==> src/rtl/misaligned_mem_seq_pkg.sv <==
// Shared constants, state encoding and helpers for the misaligned memory sequencer.
// Covers RV32I load/store funct3 codes and the misaligned-access test.
package misaligned_mem_seq_pkg;

    localparam logic [2:0] F3_B  = 3'd0;
    localparam logic [2:0] F3_H  = 3'd1;
    localparam logic [2:0] F3_W  = 3'd2;
    localparam logic [2:0] F3_BU = 3'd4;
    localparam logic [2:0] F3_HU = 3'd5;

    typedef enum logic [0:0] {
        ST_IDLE  = 1'b0,
        ST_SPLIT = 1'b1
    } seq_state_e;

    // Halfwords need an even address and words need a 4-byte-aligned address.
    function automatic logic is_misaligned(input logic [2:0] f3, input logic [1:0] addr_lo);
        logic mis;
        mis = 1'b0;
        case (f3)
            F3_H, F3_HU: mis = addr_lo[0];
            F3_W:        mis = (addr_lo != 2'b00);
            default:     mis = 1'b0;
        endcase
        return mis;
    endfunction

    // Index of the final byte in a split access (N-1).
    function automatic logic [1:0] last_idx(input logic [2:0] f3);
        logic [1:0] li;
        case (f3)
            F3_W:    li = 2'd3;
            default: li = 2'd1;
        endcase
        return li;
    endfunction

endpackage

==> src/rtl/misaligned_mem_seq_if.sv <==
// Data-memory bus between the sequencer (master) and the byte-addressable memory (slave).
interface misaligned_mem_seq_if #(
    parameter int ADDR_W = 32
) ();
    logic              MemRead;
    logic              MemWrite;
    logic [2:0]        func3;
    logic [ADDR_W-1:0] addr;
    logic [31:0]       data_in;
    logic [31:0]       mem_rdata;

    modport master (
        output MemRead, MemWrite, func3, addr, data_in,
        input  mem_rdata
    );

    modport slave (
        input  MemRead, MemWrite, func3, addr, data_in,
        output mem_rdata
    );
endinterface

==> src/rtl/misaligned_mem_seq_load_ext.sv <==
// Combinational sign/zero extension of a little-endian load word by funct3.
// Illegal funct3 codes leave the word untouched.
module mem_load_ext
    import misaligned_mem_seq_pkg::*;
(
    input  logic [31:0] word,
    input  logic [2:0]  func3,
    output logic [31:0] result
);

    // Select the extension rule for the load width.
    always_comb begin
        result = word;
        case (func3)
            F3_B:    result = {{24{word[7]}}, word[7:0]};
            F3_BU:   result = {24'd0, word[7:0]};
            F3_H:    result = {{16{word[15]}}, word[15:0]};
            F3_HU:   result = {16'd0, word[15:0]};
            default: result = word;
        endcase
    end

endmodule

==> src/rtl/misaligned_mem_seq.sv <==
// MEM-stage front end: aligned accesses pass straight to data memory, misaligned
// halfword/word accesses are split into byte accesses while the pipeline stalls.
module misaligned_mem_seq
    import misaligned_mem_seq_pkg::*;
#(
    parameter bit ALLOW_MISALIGNED = 1'b1,
    parameter int ADDR_W           = 32
) (
    input  logic                        clk,
    input  logic                        rst,
    input  logic                        req_read,
    input  logic                        req_write,
    input  logic [2:0]                  req_func3,
    input  logic [ADDR_W-1:0]           req_addr,
    input  logic [31:0]                 req_wdata,
    output logic [31:0]                 rdata,
    output logic                        stall,
    output logic                        misaligned_fault,
    misaligned_mem_seq_if.master        mem
);

    seq_state_e        state_r;
    seq_state_e        state_nxt_s;
    logic [1:0]        idx_r;
    logic [1:0]        idx_nxt_s;
    logic [31:0]       assy_r;
    logic [31:0]       assy_nxt_s;

    logic              rd_s;
    logic              active_s;
    logic              mis_s;
    logic [7:0]        wbyte_s;
    logic [31:0]       assy_cur_s;
    logic [ADDR_W-1:0] byte_addr_s;

    logic              mem_read_s;
    logic              mem_write_s;
    logic [2:0]        mem_func3_s;
    logic [ADDR_W-1:0] mem_addr_s;
    logic [31:0]       mem_wdata_s;
    logic              stall_s;
    logic              fault_s;
    logic              rdata_en_s;
    logic [31:0]       ext_word_s;
    logic [2:0]        ext_func3_s;
    logic [31:0]       ext_out_s;

    // Request decode: a store always wins over a simultaneous load.
    always_comb begin
        rd_s        = req_read & ~req_write;
        active_s    = req_read | req_write;
        mis_s       = is_misaligned(req_func3, req_addr[1:0]);
        wbyte_s     = req_wdata[{idx_r, 3'b000} +: 8];
        byte_addr_s = req_addr + ADDR_W'(idx_r);
        assy_cur_s  = assy_r;
        assy_cur_s[{idx_r, 3'b000} +: 8] = mem.mem_rdata[7:0];
    end

    // Next-state and memory-bus control; reset blanks every access in its cycle.
    always_comb begin
        state_nxt_s = state_r;
        idx_nxt_s   = idx_r;
        assy_nxt_s  = assy_r;
        mem_read_s  = 1'b0;
        mem_write_s = 1'b0;
        mem_func3_s = F3_B;
        mem_addr_s  = req_addr;
        mem_wdata_s = 32'd0;
        stall_s     = 1'b0;
        fault_s     = 1'b0;
        rdata_en_s  = 1'b0;
        ext_word_s  = 32'd0;
        ext_func3_s = F3_W;
        if (rst) begin
            state_nxt_s = ST_IDLE;
            idx_nxt_s   = 2'd0;
            assy_nxt_s  = 32'd0;
        end else begin
            case (state_r)
                ST_IDLE: begin
                    if (active_s && mis_s) begin
                        if (ALLOW_MISALIGNED) begin
                            mem_read_s  = rd_s;
                            mem_write_s = req_write;
                            mem_func3_s = F3_B;
                            mem_addr_s  = req_addr;
                            mem_wdata_s = {24'd0, req_wdata[7:0]};
                            stall_s     = 1'b1;
                            state_nxt_s = ST_SPLIT;
                            idx_nxt_s   = 2'd1;
                            if (rd_s) begin
                                assy_nxt_s = {24'd0, mem.mem_rdata[7:0]};
                            end else begin
                                assy_nxt_s = 32'd0;
                            end
                        end else begin
                            fault_s = 1'b1;
                        end
                    end else begin
                        mem_read_s  = rd_s;
                        mem_write_s = req_write;
                        mem_func3_s = req_func3;
                        mem_addr_s  = req_addr;
                        mem_wdata_s = req_wdata;
                        rdata_en_s  = rd_s;
                        ext_word_s  = mem.mem_rdata;
                        ext_func3_s = req_func3;
                    end
                end
                ST_SPLIT: begin
                    if (!active_s) begin
                        // Request vanished mid-split: abandon without issuing anything.
                        state_nxt_s = ST_IDLE;
                        idx_nxt_s   = 2'd0;
                        assy_nxt_s  = 32'd0;
                    end else begin
                        mem_read_s  = rd_s;
                        mem_write_s = req_write;
                        mem_func3_s = F3_B;
                        mem_addr_s  = byte_addr_s;
                        mem_wdata_s = {24'd0, wbyte_s};
                        if (idx_r == last_idx(req_func3)) begin
                            rdata_en_s  = rd_s;
                            ext_word_s  = assy_cur_s;
                            ext_func3_s = req_func3;
                            state_nxt_s = ST_IDLE;
                            idx_nxt_s   = 2'd0;
                            assy_nxt_s  = 32'd0;
                        end else begin
                            stall_s   = 1'b1;
                            idx_nxt_s = idx_r + 2'd1;
                            if (rd_s) begin
                                assy_nxt_s = assy_cur_s;
                            end else begin
                                assy_nxt_s = assy_r;
                            end
                        end
                    end
                end
                default: begin
                    state_nxt_s = ST_IDLE;
                    idx_nxt_s   = 2'd0;
                    assy_nxt_s  = 32'd0;
                end
            endcase
        end
    end

    mem_load_ext u_load_ext (
        .word   (ext_word_s),
        .func3  (ext_func3_s),
        .result (ext_out_s)
    );

    // Load result is only driven in the cycle a load actually completes.
    always_comb begin
        if (rdata_en_s) begin
            rdata = ext_out_s;
        end else begin
            rdata = 32'd0;
        end
    end

    // Sequencer state registers.
    always_ff @(posedge clk) begin
        if (rst) begin
            state_r <= ST_IDLE;
            idx_r   <= 2'd0;
            assy_r  <= 32'd0;
        end else begin
            state_r <= state_nxt_s;
            idx_r   <= idx_nxt_s;
            assy_r  <= assy_nxt_s;
        end
    end

    assign stall            = stall_s;
    assign misaligned_fault = fault_s;
    assign mem.MemRead      = mem_read_s;
    assign mem.MemWrite     = mem_write_s;
    assign mem.func3        = mem_func3_s;
    assign mem.addr         = mem_addr_s;
    assign mem.data_in      = mem_wdata_s;

endmodule

==> src/flat_wrapper.sv <==
// flat-port wrapper written by rule: the top's interface ports become plain ports
module misaligned_mem_seq_flat import misaligned_mem_seq_pkg::*;
#(
    parameter bit ALLOW_MISALIGNED = 1'b1,
    parameter int ADDR_W           = 32
)
  (clk, rst, req_read, req_write, req_func3, req_addr, req_wdata, rdata, stall, misaligned_fault, mem_MemRead, mem_MemWrite, mem_func3, mem_addr, mem_data_in, mem_mem_rdata);
  misaligned_mem_seq_if #(.ADDR_W(ADDR_W)) mem_i ();
  input  logic clk;
  input  logic rst;
  input  logic req_read;
  input  logic req_write;
  input  logic [2:0] req_func3;
  input  logic [ADDR_W-1:0] req_addr;
  input  logic [31:0] req_wdata;
  output logic [31:0] rdata;
  output logic stall;
  output logic misaligned_fault;
  output wire logic [$bits(mem_i.MemRead)-1:0] mem_MemRead;
  output wire logic [$bits(mem_i.MemWrite)-1:0] mem_MemWrite;
  output wire logic [$bits(mem_i.func3)-1:0] mem_func3;
  output wire logic [$bits(mem_i.addr)-1:0] mem_addr;
  output wire logic [$bits(mem_i.data_in)-1:0] mem_data_in;
  input wire logic [$bits(mem_i.mem_rdata)-1:0] mem_mem_rdata;
  assign mem_MemRead = mem_i.MemRead;
  assign mem_MemWrite = mem_i.MemWrite;
  assign mem_func3 = mem_i.func3;
  assign mem_addr = mem_i.addr;
  assign mem_data_in = mem_i.data_in;
  assign mem_i.mem_rdata = mem_mem_rdata;
  misaligned_mem_seq #(.ALLOW_MISALIGNED(ALLOW_MISALIGNED), .ADDR_W(ADDR_W)) u_core (.clk(clk), .rst(rst), .req_read(req_read), .req_write(req_write), .req_func3(req_func3), .req_addr(req_addr), .req_wdata(req_wdata), .rdata(rdata), .stall(stall), .misaligned_fault(misaligned_fault), .mem(mem_i));
endmodule
==> config.mk <==
export PLATFORM = asap7
export DESIGN_NAME = misaligned_mem_seq_flat
export DESIGN_NICKNAME = d
export VERILOG_FILES = /design/src/rtl/misaligned_mem_seq_pkg.sv /design/src/rtl/misaligned_mem_seq_if.sv /design/src/rtl/misaligned_mem_seq_load_ext.sv /design/src/rtl/misaligned_mem_seq.sv /design/src/flat_wrapper.sv
export SDC_FILE = /design/constraint.sdc
export NUM_CORES = 1
export LEC_CHECK = 0
export BUFFER_PORTS_ARGS = -buffer_cell BUFx2_ASAP7_75t_R
export CAP_MARGIN = 20
export CORE_ASPECT_RATIO = 0.9
export CORE_MARGIN = 1.2
export CORE_UTILIZATION = 50
export CORNER = BC
export CTS_BUF_LIST = BUFx16f_ASAP7_75t_R
export CTS_CLUSTER_SIZE = 25
export DETAILED_ROUTE_END_ITERATION = 6
export GPL_TIMING_DRIVEN = 0
export PLACE_DENSITY = 0.84
export SLEW_MARGIN = 20
export SYNTH_ARGS = -nofsm -noshare
export SYNTH_HDL_FRONTEND = slang
export SYNTH_SLANG_ARGS = --single-unit
==> constraint.sdc <==
# times in ps, capacitances in fF
create_clock -name clk -period 405 [get_ports clk]
set_clock_uncertainty 20 [all_clocks]
set_input_delay 40.5 -clock clk [delete_from_list [all_inputs] [get_ports clk]]
set_output_delay 40.5 -clock clk [all_outputs]
set_load 0.5 [all_outputs]
# [Word level (Yosys, flattened, before mapping)]
# Index checks and enable logic that the tools add are counted.
[word_totals] word_cells=81 regBits=35 output_inout_bits=103
[classes] shift=3 bitwise_logic=4 n_reduce_logical=5 n_eq_ne=9 add_sub_neg=3 mux=54
[ops] operator="$mux W32" n=13
[ops] operator="$pmux W32 S2" n=4
[ops] operator="$pmux W32 S4" n=1
[ops] operator="$add A32 B2 Y32" n=1
[ops] operator="$bwmux W32" n=1
[ops] operator="$shift A8 B7 Y32 const A" n=1
[ops] operator="$shiftx A32 B6 Y8" n=1
[ops] operator="$shiftx A8 B7 Y32" n=1
[ops] operator="$mux W3" n=6
[ops] operator="$mux W8" n=2
[ops] operator="$mux W2" n=7
[ops] operator="$mux W1" n=12
[ops] operator="$pmux W3 S2" n=2
[ops] operator="$pmux W1 S2" n=5
[ops] operator="$eq A3 B3 Y1 const B" n=3
[ops] operator="$neg A5 Y7" n=1
[ops] operator="$eq A3 B1 Y1 const B" n=2
[ops] operator="$ne A4 B4 Y1 const B" n=1
[ops] operator="$pmux W2 S2" n=1
[ops] operator="$eq A3 B2 Y1 const B" n=1
[ops] operator="$logic_not A3 Y1" n=1
[ops] operator="$add A2 B1 Y2 const B" n=1
[ops] operator="$eq A2 B2 Y1" n=1
[ops] operator="$ne A2 B1 Y1 const B" n=1
[ops] operator="other kinds (7)" n=8

# [Depth between registers and ports, before layout]
# Gate-level depths: netlist (run 1).
[depth] word_depth=13 ltp_mapped=11 ltp_nobuf=9

# [Hierarchy]
# A second synthesis (run 1) with hierarchy kept.
[hier_totals] hier_cells=514 area_unflattened_um2=59.355
[modules_own_cells] mod="misaligned_mem_seq" instances=1 seq_area_each_um2=10.206 cells_each=470 area_per_inst_um2=54.690
[modules_own_cells] mod="mem_load_ext" instances=1 seq_area_each_um2=0.000 cells_each=44 area_per_inst_um2=4.666

# [Worst setup path before layout (run 1)]
# No wires, ideal clock.
[synth_timing] kind="flip-flop to output port" from="register u_core.idx_r[0]" to="output mem_addr[28]" path_buffers=2 stages_incl_launch_ff=12 path_slack_ps=17.7 arrival_ps=326.8 required_ps=344.5 path_cell_list="DFFHQNx1 INVx1 BUFx2 BUFx2 AND2x2 FAx1 INVx1 AND5x2 AND4x2 AND5x2 AND4x2 XOR2x2"
[synth_via] elab_chain_len=4
[synth_lines] item="from (decl)" line_no="misaligned_mem_seq.sv:24" text="logic [1:0] idx_r;"
[synth_lines] item="from (signal assigned)" line_no="misaligned_mem_seq.sv:172" text="idx_r <= idx_nxt_s;"
[synth_lines] item="$add A32 B2 Y32" line_no="misaligned_mem_seq.sv:54" text="byte_addr_s = req_addr + ADDR_W'(idx_r);"
[synth_lines] item="$mux W32" line_no="misaligned_mem_seq.sv:111" text="if (!active_s) begin"
[synth_lines] item="$pmux W32 S2" line_no="misaligned_mem_seq.sv:79" text="case (state_r)"
[synth_lines] item="$mux W32" line_no="misaligned_mem_seq.sv:74" text="if (rst) begin"
[synth_lines] item="to (decl)" line_no="flat_wrapper.sv:22" text="output wire logic [$bits(mem_i.addr)-1:0] mem_addr;"
# Every way passes these cells.

# [Worst setup path after layout (run 1)]
[layout_timing] from="register u_core.idx_r[1]" to="output mem_addr[28]"
# The elaborated chain is that of the path after synthesis.

==> results.sh, run 1 <==
export IMPL_n_antenna_cell=0
export IMPL_ys_types=32
export IMPL_fin_util_pct=69.5
export IMPL_ant_nets=0
export IMPL_cp_data_required_time_ps=345
export IMPL_syn_area_per_cell_um2=0.113
export IMPL_timing_slew_headroom_pct=81.7
export IMPL_nFillCells=597
export IMPL_drive_gt1_share_pct=57.1
export IMPL_cts_made_buffers=5
export IMPL_report_final_slew_viol_count=0
export IMPL_vias=6126
export IMPL_synth_top_area_share_pct=18.0
export IMPL_gp_congestion=0.634
export IMPL_grt_overflow_total=0
export IMPL_multi_input_area_um2=41.6
export IMPL_clk_insertion_delay_late_ps=32
export IMPL_timing_hold_ws_ps=3.70
export IMPL_critical_path_max_stage_delay_ps=45
export IMPL_hold_buffers=0
export IMPL_syn_area_um2=56.6
export IMPL_crit_fanout=26
export IMPL_cts_max_path_buffers=2
export IMPL_fmax_mhz=2540
export IMPL_async_flop_share_pct=0
export IMPL_ios=206
export IMPL_synth_commonest_cells="AND2x2 (68), AO21x1 (48), AO32x1 (43), BUFx2 (41), DFFHQNx1 (35)"
export IMPL_rsz0062_at_grt="no"
export IMPL_min_period_ps=393
export IMPL_start_util_pct=52.3
export IMPL_drt_iter0_drc=189
export IMPL_worst_slew_pin_slew_ps=58.7
export IMPL_fin_ws_ps=12.0
export IMPL_coreArea_um2=108
export IMPL_path_clk_slew_ps=8
export IMPL_port_buffer_count=203
export IMPL_hold_class="in -> reg"
export IMPL_totalWireLength_um=1830
export IMPL_critPathLaunchType="flip-flop"
export IMPL_ys_ff_latch=35
export IMPL_fin_cells=779
export IMPL_wl_per_cell_um=2.35
export IMPL_grt_pass1_vias=5846
export IMPL_setup_viol=0
export IMPL_peakVddDrop_mv=7.58
export IMPL_vias_per_cell=7.86
export IMPL_gr_usage_all_layers_pct=12.8
export IMPL_grt_start_max_net_pins=29
export IMPL_rows=36
export IMPL_cts_num_sinks=35
export IMPL_die_y_um=12.5
export IMPL_drc=0
export IMPL_synth_ff_type="DFFHQNx1"
export IMPL_path_cells="INVx3 -> FAx1 -> INVx1 -> AND5x2 -> AND4x2 -> AND5x2 -> AND4x2 -> XOR2x2 -> BUFx2"
export IMPL_area_delta_synth_final_pct=32.9
export IMPL_drt_first_pass_iters=4
export IMPL_cts_tree="built"
export IMPL_leakagePower_nw=51.3
export IMPL_num_nets_final=810
export IMPL_status="finished, final reports clean"
export IMPL_htreeDepth=2
export IMPL_final_hold_violation_count=0
export IMPL_powerDensity_nw_per_um2=6450
export IMPL_place_ws_ps=-19.2
export IMPL_seqCellArea_um2=10.2
export IMPL_crit_type="reg -> out"
export IMPL_grt_pass1_wl_um=2800
export IMPL_synth_most_common_cell="AND2x2"
export IMPL_synthesis_nets=603
export IMPL_crit_arrival_ps=332
export IMPL_die_x_um=13.6
export IMPL_yosysSeqAreaShare_pct=18.0
export IMPL_dp_hpwl_um=1530
export IMPL_synth_area_leaders="DFFHQNx1 (18%), AND2x2 (11%), AO32x1 (8.9%)"
export IMPL_cts_root_buf="BUFx16f"
export IMPL_period_share_pct=97.0
export IMPL_yosysWarnings=1
export IMPL_slowest_stage="DFFHQNx1"
export IMPL_die_area_um2=170
export IMPL_synth_area_leader_cell="DFFHQNx1"
export IMPL_dp_cells=774
export IMPL_maxCapViolations=0
export IMPL_setup_worst_path_end_class="primary output"
export IMPL_synth_cells=499
cells by family after synthesis:
logic type / count (synthesis) / synth area share [%]
flops: 35 / 18.0
buf+inv: 78 / 8.45
compound gates: 176 / 35.5
other cells: 1 / 0.0773
simple gates: 177 / 28.8
fa+ha+maj: 1 / 0.361
xor+xnor: 31 / 8.81
final cells by class:
class	instances	share of cell area (%)
Clock buffer	5	2.13
Inverter	35	2.19
Timing Repair Buffer	204	19.8
Sequential cell	35	13.6
Tap cell	72	2.79
Buffer	39	3.90
Multi-Input combinational cell	385	55.3
Tie cell	1	0.0582
Clock inverter	3	0.252
per-stage QoR:
stage                     TNS (ps)  power, W  area, µm²
after floorplan                  0  0.000247       56.6
after global placement       -85.6  0.000310       73.5
after detailed placement      -129  0.000312       73.5
after CTS                        0  0.000483       75.2
after global routing             0  0.000496       75.2
final                            0  0.000485       75.2
worst max-delay path: cells and delay by family, from the launching register on:
family                   cells  cell delay, ps
buffers and inverters        3              58
AND/OR/NAND/NOR              4             140
flip-flops                   1              45
adder cells (fa/ha/maj)      1              24
XOR/XNOR                     1              24
where the power goes:
part	internal, W	switching [W]
clock	0.000115	0.0000596
combinational	0.0000895	0.0000839
sequential	0.000135	0.00000191
total	0.000340	0.000145
final timing paths:
check / start / end / slack [ps] / depth (start not counted)
worst max-delay path: u_core.idx_r[1]$_SDFFE_PP0P_ / mem_addr[28] / 12 / 9
worst min register to register: u_core.assy_r[14]$_SDFFE_PP0P_ / u_core.assy_r[14]$_SDFFE_PP0P_ / 24 / 2
worst min-delay path: rst / u_core.idx_r[0]$_SDFFE_PP0P_ / 4 / 2
worst max register to register: u_core.idx_r[0]$_SDFFE_PP0P_ / u_core.assy_r[5]$_SDFFE_PP0P_ / 139 / 8
state kept, by name, indices dropped and copies added, names as in the netlist:
signal,cells
u_core.idx_r,2
u_core.state_r,1
u_core.assy_r,32
layout by cell type, fill, tap and decap left out, types with 5 or more instances in the layout:
cell type and count:
NOR2x1 13, AND2x2 68, BUFx16f 5, AND5x1 5
AO32x1 43, AO33x2 15, OAI22x1 6, BUFx2 240
AO22x1 9, NAND2x1 30, AND4x1 7, OA21x2 22
AND3x1 21, AO21x1 48, OR2x2 7, INVx1 31
XNOR2x2 11, OR3x1 18, DFFHQNx1 34, AOI21x1 15
XOR2x2 19, AO221x1 16
per-layer routing:
layer	GRT usage, %	vias to the layer above	wire length, µm
M1	-	2267	-
M2	25.9	3072	537
M3	26.0	646	857
M4	5.37	141	294
M5	5.04	0	145
M6	0	0	0
M7	0	-	0
repair_timing:
action,in CTS,in global routing
resized for setup,6,1
endpoints found under the setup margin,21,6
setup buffers,1,0
hold endpoints to repair,0,0
Power figures use the tool's default switching activity.
==> run 2: changes to the inputs <==
--- a/config.mk
+++ b/config.mk
@@ -5,17 +5,18 @@
 export SDC_FILE = /design/constraint.sdc
 export NUM_CORES = 1
 export LEC_CHECK = 0
+export ABC_AREA = 1
 export BUFFER_PORTS_ARGS = -buffer_cell BUFx2_ASAP7_75t_R
 export CAP_MARGIN = 20
 export CORE_ASPECT_RATIO = 0.9
 export CORE_MARGIN = 1.2
-export CORE_UTILIZATION = 50
+export CORE_UTILIZATION = 51
 export CORNER = BC
 export CTS_BUF_LIST = BUFx16f_ASAP7_75t_R
 export CTS_CLUSTER_SIZE = 25
 export DETAILED_ROUTE_END_ITERATION = 6
 export GPL_TIMING_DRIVEN = 0
-export PLACE_DENSITY = 0.84
+export PLACE_DENSITY = 0.83
 export SLEW_MARGIN = 20
 export SYNTH_ARGS = -nofsm -noshare
 export SYNTH_HDL_FRONTEND = slang
==> run 2 against run 1 <==
Net effect: routed wire length increased by 5.4%; worst setup slack got worse by 1.4 ps; worst hold slack gained 18 ps; design area up 13%; clock power up 11%; first-iteration DRC count is 46% lower; power rose by 14%; register-to-register slack improved by 14 ps; flip-flop and latch count did not move; critical path depth rose by 3; highest routed layer unchanged.
==> results.sh, run 2 <==
export IMPL_internal_power_w=0.000375
export IMPL_path_clk_slew_ps=8
export IMPL_dp_hpwl_um=1620
export IMPL_sw_frac_of_total_pct=32.3
export IMPL_report_final_slew_viol_count=0
export IMPL_postCtsResizedCells=0
export IMPL_hold_class="in -> reg"
export IMPL_die_y_um=13.2
export IMPL_synth_most_common_cell="NOR2x1"
export IMPL_synth_commonest_cells="NOR2x1 (85), AO21x1 (62), NAND2x1 (62), INVx1 (58), AND3x1 (49)"
export IMPL_totalWireLength_um=1930
export IMPL_place_ws_ps=45.5
export IMPL_wl_m2_um=674
export IMPL_clk_insertion_delay_late_ps=32
export IMPL_grt_pass1_vias=6163
export IMPL_ys_ff_latch=35
export IMPL_fin_cells=902
export IMPL_vias_per_cell=7.23
export IMPL_ys_types=35
export IMPL_port_buffer_count=203
export IMPL_critPathLaunchType="flip-flop"
export IMPL_synth_cells=609
export IMPL_maxCapViolations=0
export IMPL_synth_top_area_share_pct=15.6
export IMPL_wl_m4_um=257
export IMPL_die_area_um2=189
export IMPL_crit_arrival_ps=334
export IMPL_regMostFlops="u_core.assy_r"
export IMPL_drc=0
export IMPL_power_switching_w=0.000179
export IMPL_crit_fanout=7
export IMPL_htreeDepth=2
export IMPL_syn_area_um2=65.6
export IMPL_grt_overflow_total=0
export IMPL_synth_area_leaders="DFFHQNx1 (16%), NOR2x1 (11%), AO21x1 (8.3%)"
export IMPL_drt_first_pass_iters=4
export IMPL_hold_buffers=0
export IMPL_dp_cells=890
export IMPL_setup_viol=0
export IMPL_leakagePower_nw=54.2
export IMPL_top_regs="u_core.assy_r x32, u_core.idx_r x2, u_core.state_r x1"
export IMPL_cts_tree="built"
export IMPL_cp_data_required_time_ps=345
export IMPL_final_hold_violation_count=0
export IMPL_vias=6520
export IMPL_final_common_cell="BUFx2"
export IMPL_synth_area_leader_cell="DFFHQNx1"
export IMPL_drive_gt1_share_pct=41.4
export IMPL_min_period_ps=394
export IMPL_coreArea_um2=125
export IMPL_num_nets_final=927
export IMPL_power_w=0.000554
export IMPL_area_delta_synth_final_pct=29.6
export IMPL_setup_worst_path_end_class="primary output"
export IMPL_ant_nets=0
export IMPL_p_comb_share_pct=38.5
export IMPL_totalNegativeSetupSlack_ps=0
export IMPL_placed_area_um2=82.7
export IMPL_ios=206
export IMPL_r2r_setup_slack_ps=152
export IMPL_async_flop_share_pct=0
export IMPL_status="finished, final reports clean"
export IMPL_yosysSeqAreaShare_pct=15.6
export IMPL_cts_made_buffers=5
export IMPL_synth_ff_type="DFFHQNx1"
export IMPL_seqPwrFrac_pct=26.4
export IMPL_grt_pass1_wl_um=3030
export IMPL_timing_slew_headroom_pct=76.9
export IMPL_yosysWarnings=1
export IMPL_worst_slew_pin_slew_ps=73.8
export IMPL_clockPowerShare_pct=35.1
export IMPL_gp_congestion=0.577
export IMPL_peakVddDrop_mv=2.84
export IMPL_most_common_layout_cells="BUFx2 (239), NOR2x1 (85), AO21x1 (62), NAND2x1 (62), INVx1 (59)"
export IMPL_period_share_pct=97.4
export IMPL_grt_start_max_net_pins=12
export IMPL_syn_area_per_cell_um2=0.108
export IMPL_start_util_pct=52.5
export IMPL_fin_ws_ps=10.6
export IMPL_wl_m3_um=888
export IMPL_cts_max_path_buffers=2
export IMPL_cts_num_sinks=35
export IMPL_final_cell_area_um2=85.1
export IMPL_drt_iter0_drc=103
export IMPL_n_antenna_cell=0
export IMPL_powerDensity_nw_per_um2=6510
export IMPL_fmax_mhz=2540
export IMPL_cts_root_buf="BUFx16f"
export IMPL_crit_type="reg -> out"
export IMPL_die_x_um=14.4
export IMPL_synthesis_nets=713
export IMPL_wl_per_cell_um=2.14
export IMPL_post_cts_repair_setup_buffers=0
export IMPL_largest_reg_flops=32
export IMPL_gr_usage_all_layers_pct=12.0
export IMPL_rows=39
==> run 2: cell types whose count changed in the layout (fill, tap and decap cells not counted), moves of 15 or more <==
cell     change
AND2x2      -50
AND3x1      +28
AO221x1     -16
NOR2x1      +72
OR3x1       -17
NAND2x1     +32
INVx1       +28
AO33x2      -15
AOI21x1     +31
==> run 2: cell type report <==
type                       count  area, µm²
buffer                        44       3.53
sequential                    35       10.2
fill                         671       40.0
clock inverter                 2      0.102
tap                           78       2.27
tie                            1     0.0437
timing repair buffer         207       15.1
inverter                      65       2.96
clock buffer                   6       1.92
multi-input combinational    464       48.9
==> run 2: path summary, 6_finish.rpt <==
| check | cells past startpoint | to | startpoint |
|---|---|---|---|
| hold reg to reg | 2 | u_core.assy_r[8]$_SDFFE_PP0P_ | u_core.assy_r[8]$_SDFFE_PP0P_ |
| setup reg to reg | 7 | u_core.assy_r[12]$_SDFFE_PP0P_ | u_core.state_r$_DFF_P_ |
| hold / removal | 3 | u_core.assy_r[3]$_SDFFE_PP0P_ | mem_mem_rdata[3] |
| setup / recovery | 12 | mem_addr[29] | u_core.idx_r[0]$_SDFFE_PP0P_ |
==> run 2: stage by stage <==
| stage | hold slack, ps | util [%] |
|---|---|---|
| after global routing | 22.1 | 68.0 |
| after global placement | 25.5 | 66.1 |
| final | 21.9 | 68.0 |
| after floorplan | 24.3 | - |
| after detailed placement | 25.5 | 66.1 |
| after CTS | 21.4 | 67.7 |
==> run 2: cell families after synthesis <==
| logic type | share of synthesized area (%) |
|---|---|
| other cells | 0.0667 |
| fa+ha+maj | 0.311 |
| xor+xnor | 7.33 |
| flops | 15.6 |
| simple gates | 37.8 |
| compound gates | 29.1 |
| buf+inv | 9.89 |
==> run 2: critical path, cell delays in order (launching register included) <==
cell and delay (ps):
DFFHQNx1 35, BUFx2 24, INVx1 23, AND2x2 25, FAx1 30, NOR3x2 27, NAND2x1 18, NOR2x1 18
NAND3x1 25, NOR3x1 23, NAND2x1 13, XNOR2x2 25, BUFx2 13
==> run 2: power groups by stage <==
stage | combinational (W) | clock [W] | sequential [W]
finish | 0.000213 | 0.000194 | 0.000147
global route | 0.000222 | 0.000199 | 0.000147
CTS | 0.000212 | 0.000195 | 0.000147
detailed placement | 0.000211 | 0 | 0.000150
global placement | 0.000208 | 0 | 0.000149
floorplan | 0.000141 | 0 | 0.000149
==> run 2: per-layer routing <==
metal / vias up / global-route usage, % / share of wire [%]
M1: 2497 / - / -
M2: 3309 / 26.7 / 35
M3: 579 / 23.4 / 46
M4: 135 / 4.00 / 13
M5: 0 / 4.22 / 5.8
M6: 0 / 0 / 0
M7: - / 0 / 0
==> run 3: changes to the inputs <==
--- a/config.mk
+++ b/config.mk
@@ -13,10 +13,9 @@
 export CORE_UTILIZATION = 51
 export CORNER = BC
 export CTS_BUF_LIST = BUFx16f_ASAP7_75t_R
-export CTS_CLUSTER_SIZE = 25
 export DETAILED_ROUTE_END_ITERATION = 6
 export GPL_TIMING_DRIVEN = 0
-export PLACE_DENSITY = 0.83
+export PLACE_DENSITY = 0.86
 export SLEW_MARGIN = 20
 export SYNTH_ARGS = -nofsm -noshare
 export SYNTH_HDL_FRONTEND = slang
==> run 3 against run 2 <==
Net effect: clock power decreased by 2%; fmax increased by 0.54%; final cell count is 0.67% lower; worst hold slack lost 0.16 ps; worst setup slack improved by 2.1 ps; count of clock-buffer cells in the layout unchanged; power is 0.95% lower; design area down 0.53%; non-clock buffer count decreased by 4; register-to-register slack improved by 4 ps; via count fell by 1.0%; die area stayed put; critical path type unchanged; critical endpoint is now mem_addr[25].
==> results.sh, run 3 (same netlist as run 2, synthesis figures left out) <==
export IMPL_setup_worst_path_end_class="primary output"
export IMPL_coreArea_um2=125
export IMPL_cts_num_sinks=35
export IMPL_final_hold_violation_count=0
export IMPL_n_antenna_cell=0
export IMPL_grt_pass1_vias=6041
export IMPL_timing_critical_path_buf_inv=3
export IMPL_crit_fanout=7
export IMPL_die_y_um=13.2
export IMPL_period_share_pct=96.8
export IMPL_path_clk_slew_ps=8
export IMPL_rsz0062_at_grt="no"
export IMPL_cts_made_buffers=5
export IMPL_maxCapViolations=0
export IMPL_ant_nets=0
export IMPL_drt_iter0_drc=137
export IMPL_fmax_mhz=2550
export IMPL_leakagePower_nw=53.7
export IMPL_clk_insertion_delay_late_ps=31
export IMPL_start_util_pct=52.5
export IMPL_vias=6455
export IMPL_gr_usage_all_layers_pct=11.6
export IMPL_regMostFlops="u_core.assy_r"
export IMPL_num_nets_final=923
export IMPL_largest_reg_flops=32
export IMPL_timing_slew_headroom_pct=78.2
export IMPL_peakVddDrop_mv=2.83
export IMPL_fin_util_pct=67.6
export IMPL_final_common_cell="BUFx2"
export IMPL_die_x_um=14.4
export IMPL_htreeDepth=2
export IMPL_critical_path_max_stage_delay_ps=34
export IMPL_dp_cells=890
export IMPL_nFillCells=681
export IMPL_path_cells="BUFx2 -> INVx1 -> AND2x2 -> FAx1 -> NOR3x2 -> NAND2x1 -> NOR2x1 -> NAND3x1 -> NOR3x1 -> NAND2x1 -> XNOR2x2 -> BUFx2"
export IMPL_power_w=0.000549
export IMPL_crit_arrival_ps=332
export IMPL_grt_start_max_net_pins=11
export IMPL_hold_class="in -> reg"
export IMPL_die_area_um2=189
export IMPL_dp_hpwl_um=1600
export IMPL_top_regs="u_core.assy_r x32, u_core.idx_r x2, u_core.state_r x1"
export IMPL_slowest_stage="DFFHQNx1"
export IMPL_critPathLaunchType="flip-flop"
export IMPL_port_buffer_count=203
export IMPL_totalNegativeSetupSlack_ps=0
export IMPL_drc=0
export IMPL_crit_family="simple AND/OR/NAND/NOR gates"
export IMPL_wl_per_cell_um=2.10
export IMPL_seqCellArea_um2=10.2
export IMPL_post_cts_repair_setup_buffers=0
export IMPL_hold_buffers=0
export IMPL_postCtsResizedCells=0
export IMPL_drt_first_pass_iters=4
export IMPL_cts_tree="built"
export IMPL_placed_area_um2=82.7
export IMPL_powerDensity_nw_per_um2=6490
export IMPL_setup_viol=0
export IMPL_gp_congestion=0.584
export IMPL_totalWireLength_um=1880
export IMPL_drive_gt1_share_pct=41.1
export IMPL_fin_cells=896
export IMPL_grt_pass1_wl_um=2920
export IMPL_cts_max_path_buffers=2
export IMPL_cp_data_required_time_ps=345
export IMPL_worst_slew_pin_slew_ps=69.7
export IMPL_grt_overflow_total=0
export IMPL_area_delta_synth_final_pct=28.9
export IMPL_cts_root_buf="BUFx16f"
export IMPL_most_common_layout_cells="BUFx2 (239), NOR2x1 (85), AO21x1 (62), NAND2x1 (62), INVx1 (58)"
export IMPL_vias_per_cell=7.20
export IMPL_ios=206
export IMPL_rows=39
export IMPL_min_period_ps=392
export IMPL_crit_type="reg -> out"
export IMPL_final_cell_area_um2=84.6
export IMPL_multi_input_area_um2=48.9
export IMPL_report_final_slew_viol_count=0
export IMPL_status="finished, final reports clean"
run 3: cell count changes in the layout (fill, tap and decap cells not counted), sizes merged:
cell,previous run,this run
BUF,257,253
INV,67,65
run 3: per-layer routing:
layer  up-vias  GRT usage [%]  wire length (µm)
M5           0           4.09               107
M6           0              0                 0
M3         561           22.5               873
M4         134           3.31               229
M2        3273           26.3               672
M1        2487              -                 -
M7           -              0                 0
run 3: cell type report:
cell class                 count  area share (%)
sequential                    35            12.1
tie                            1          0.0517
inverter                      65            3.50
multi-input combinational    464            57.8
clock buffer                   6            2.27
tap                           78            2.69
buffer                        44            4.17
timing repair buffer         203            17.5
run 3: power by group:
group | leakage, nW | internal [W] | switching (W)
Clock | 1.96 | 0.000134 | 0.0000560
Sequential | 5.74 | 0.000142 | 0.00000489
Combinational | 46.0 | 0.0000973 | 0.000114
Total | 53.7 | 0.000373 | 0.000175
run 3: path summary, 6_finish.rpt:
check / startpoint / end / slack (ps) / cells past startpoint
min: mem_mem_rdata[3] / u_core.assy_r[3]$_SDFFE_PP0P_ / 22 / 3
max reg2reg: u_core.state_r$_DFF_P_ / u_core.assy_r[27]$_SDFFE_PP0P_ / 156 / 6
max: u_core.idx_r[0]$_SDFFE_PP0P_ / mem_addr[25] / 13 / 12
min reg2reg: u_core.assy_r[8]$_SDFFE_PP0P_ / u_core.assy_r[8]$_SDFFE_PP0P_ / 28 / 2
run 3: stage by stage:
stage | setup slack (ps) | hold WS, ps
2_1_floorplan | 82.7 | 24.3
3_3_place_gp | 50.5 | 25.2
3_5_place_dp | 46.6 | 26.4
4_1_cts | 11.9 | 21.5
5_1_grt | 0.863 | 22.4
6_report | 12.8 | 21.7
run 3: worst reg2reg max path, stage delays in order (launching register included):
cell,delay [ps]
DFFHQNx1,35
BUFx4f,20
AOI21x1,37
NAND2x2,22
OAI21x1,38
BUFx2,39
OA211x2,28
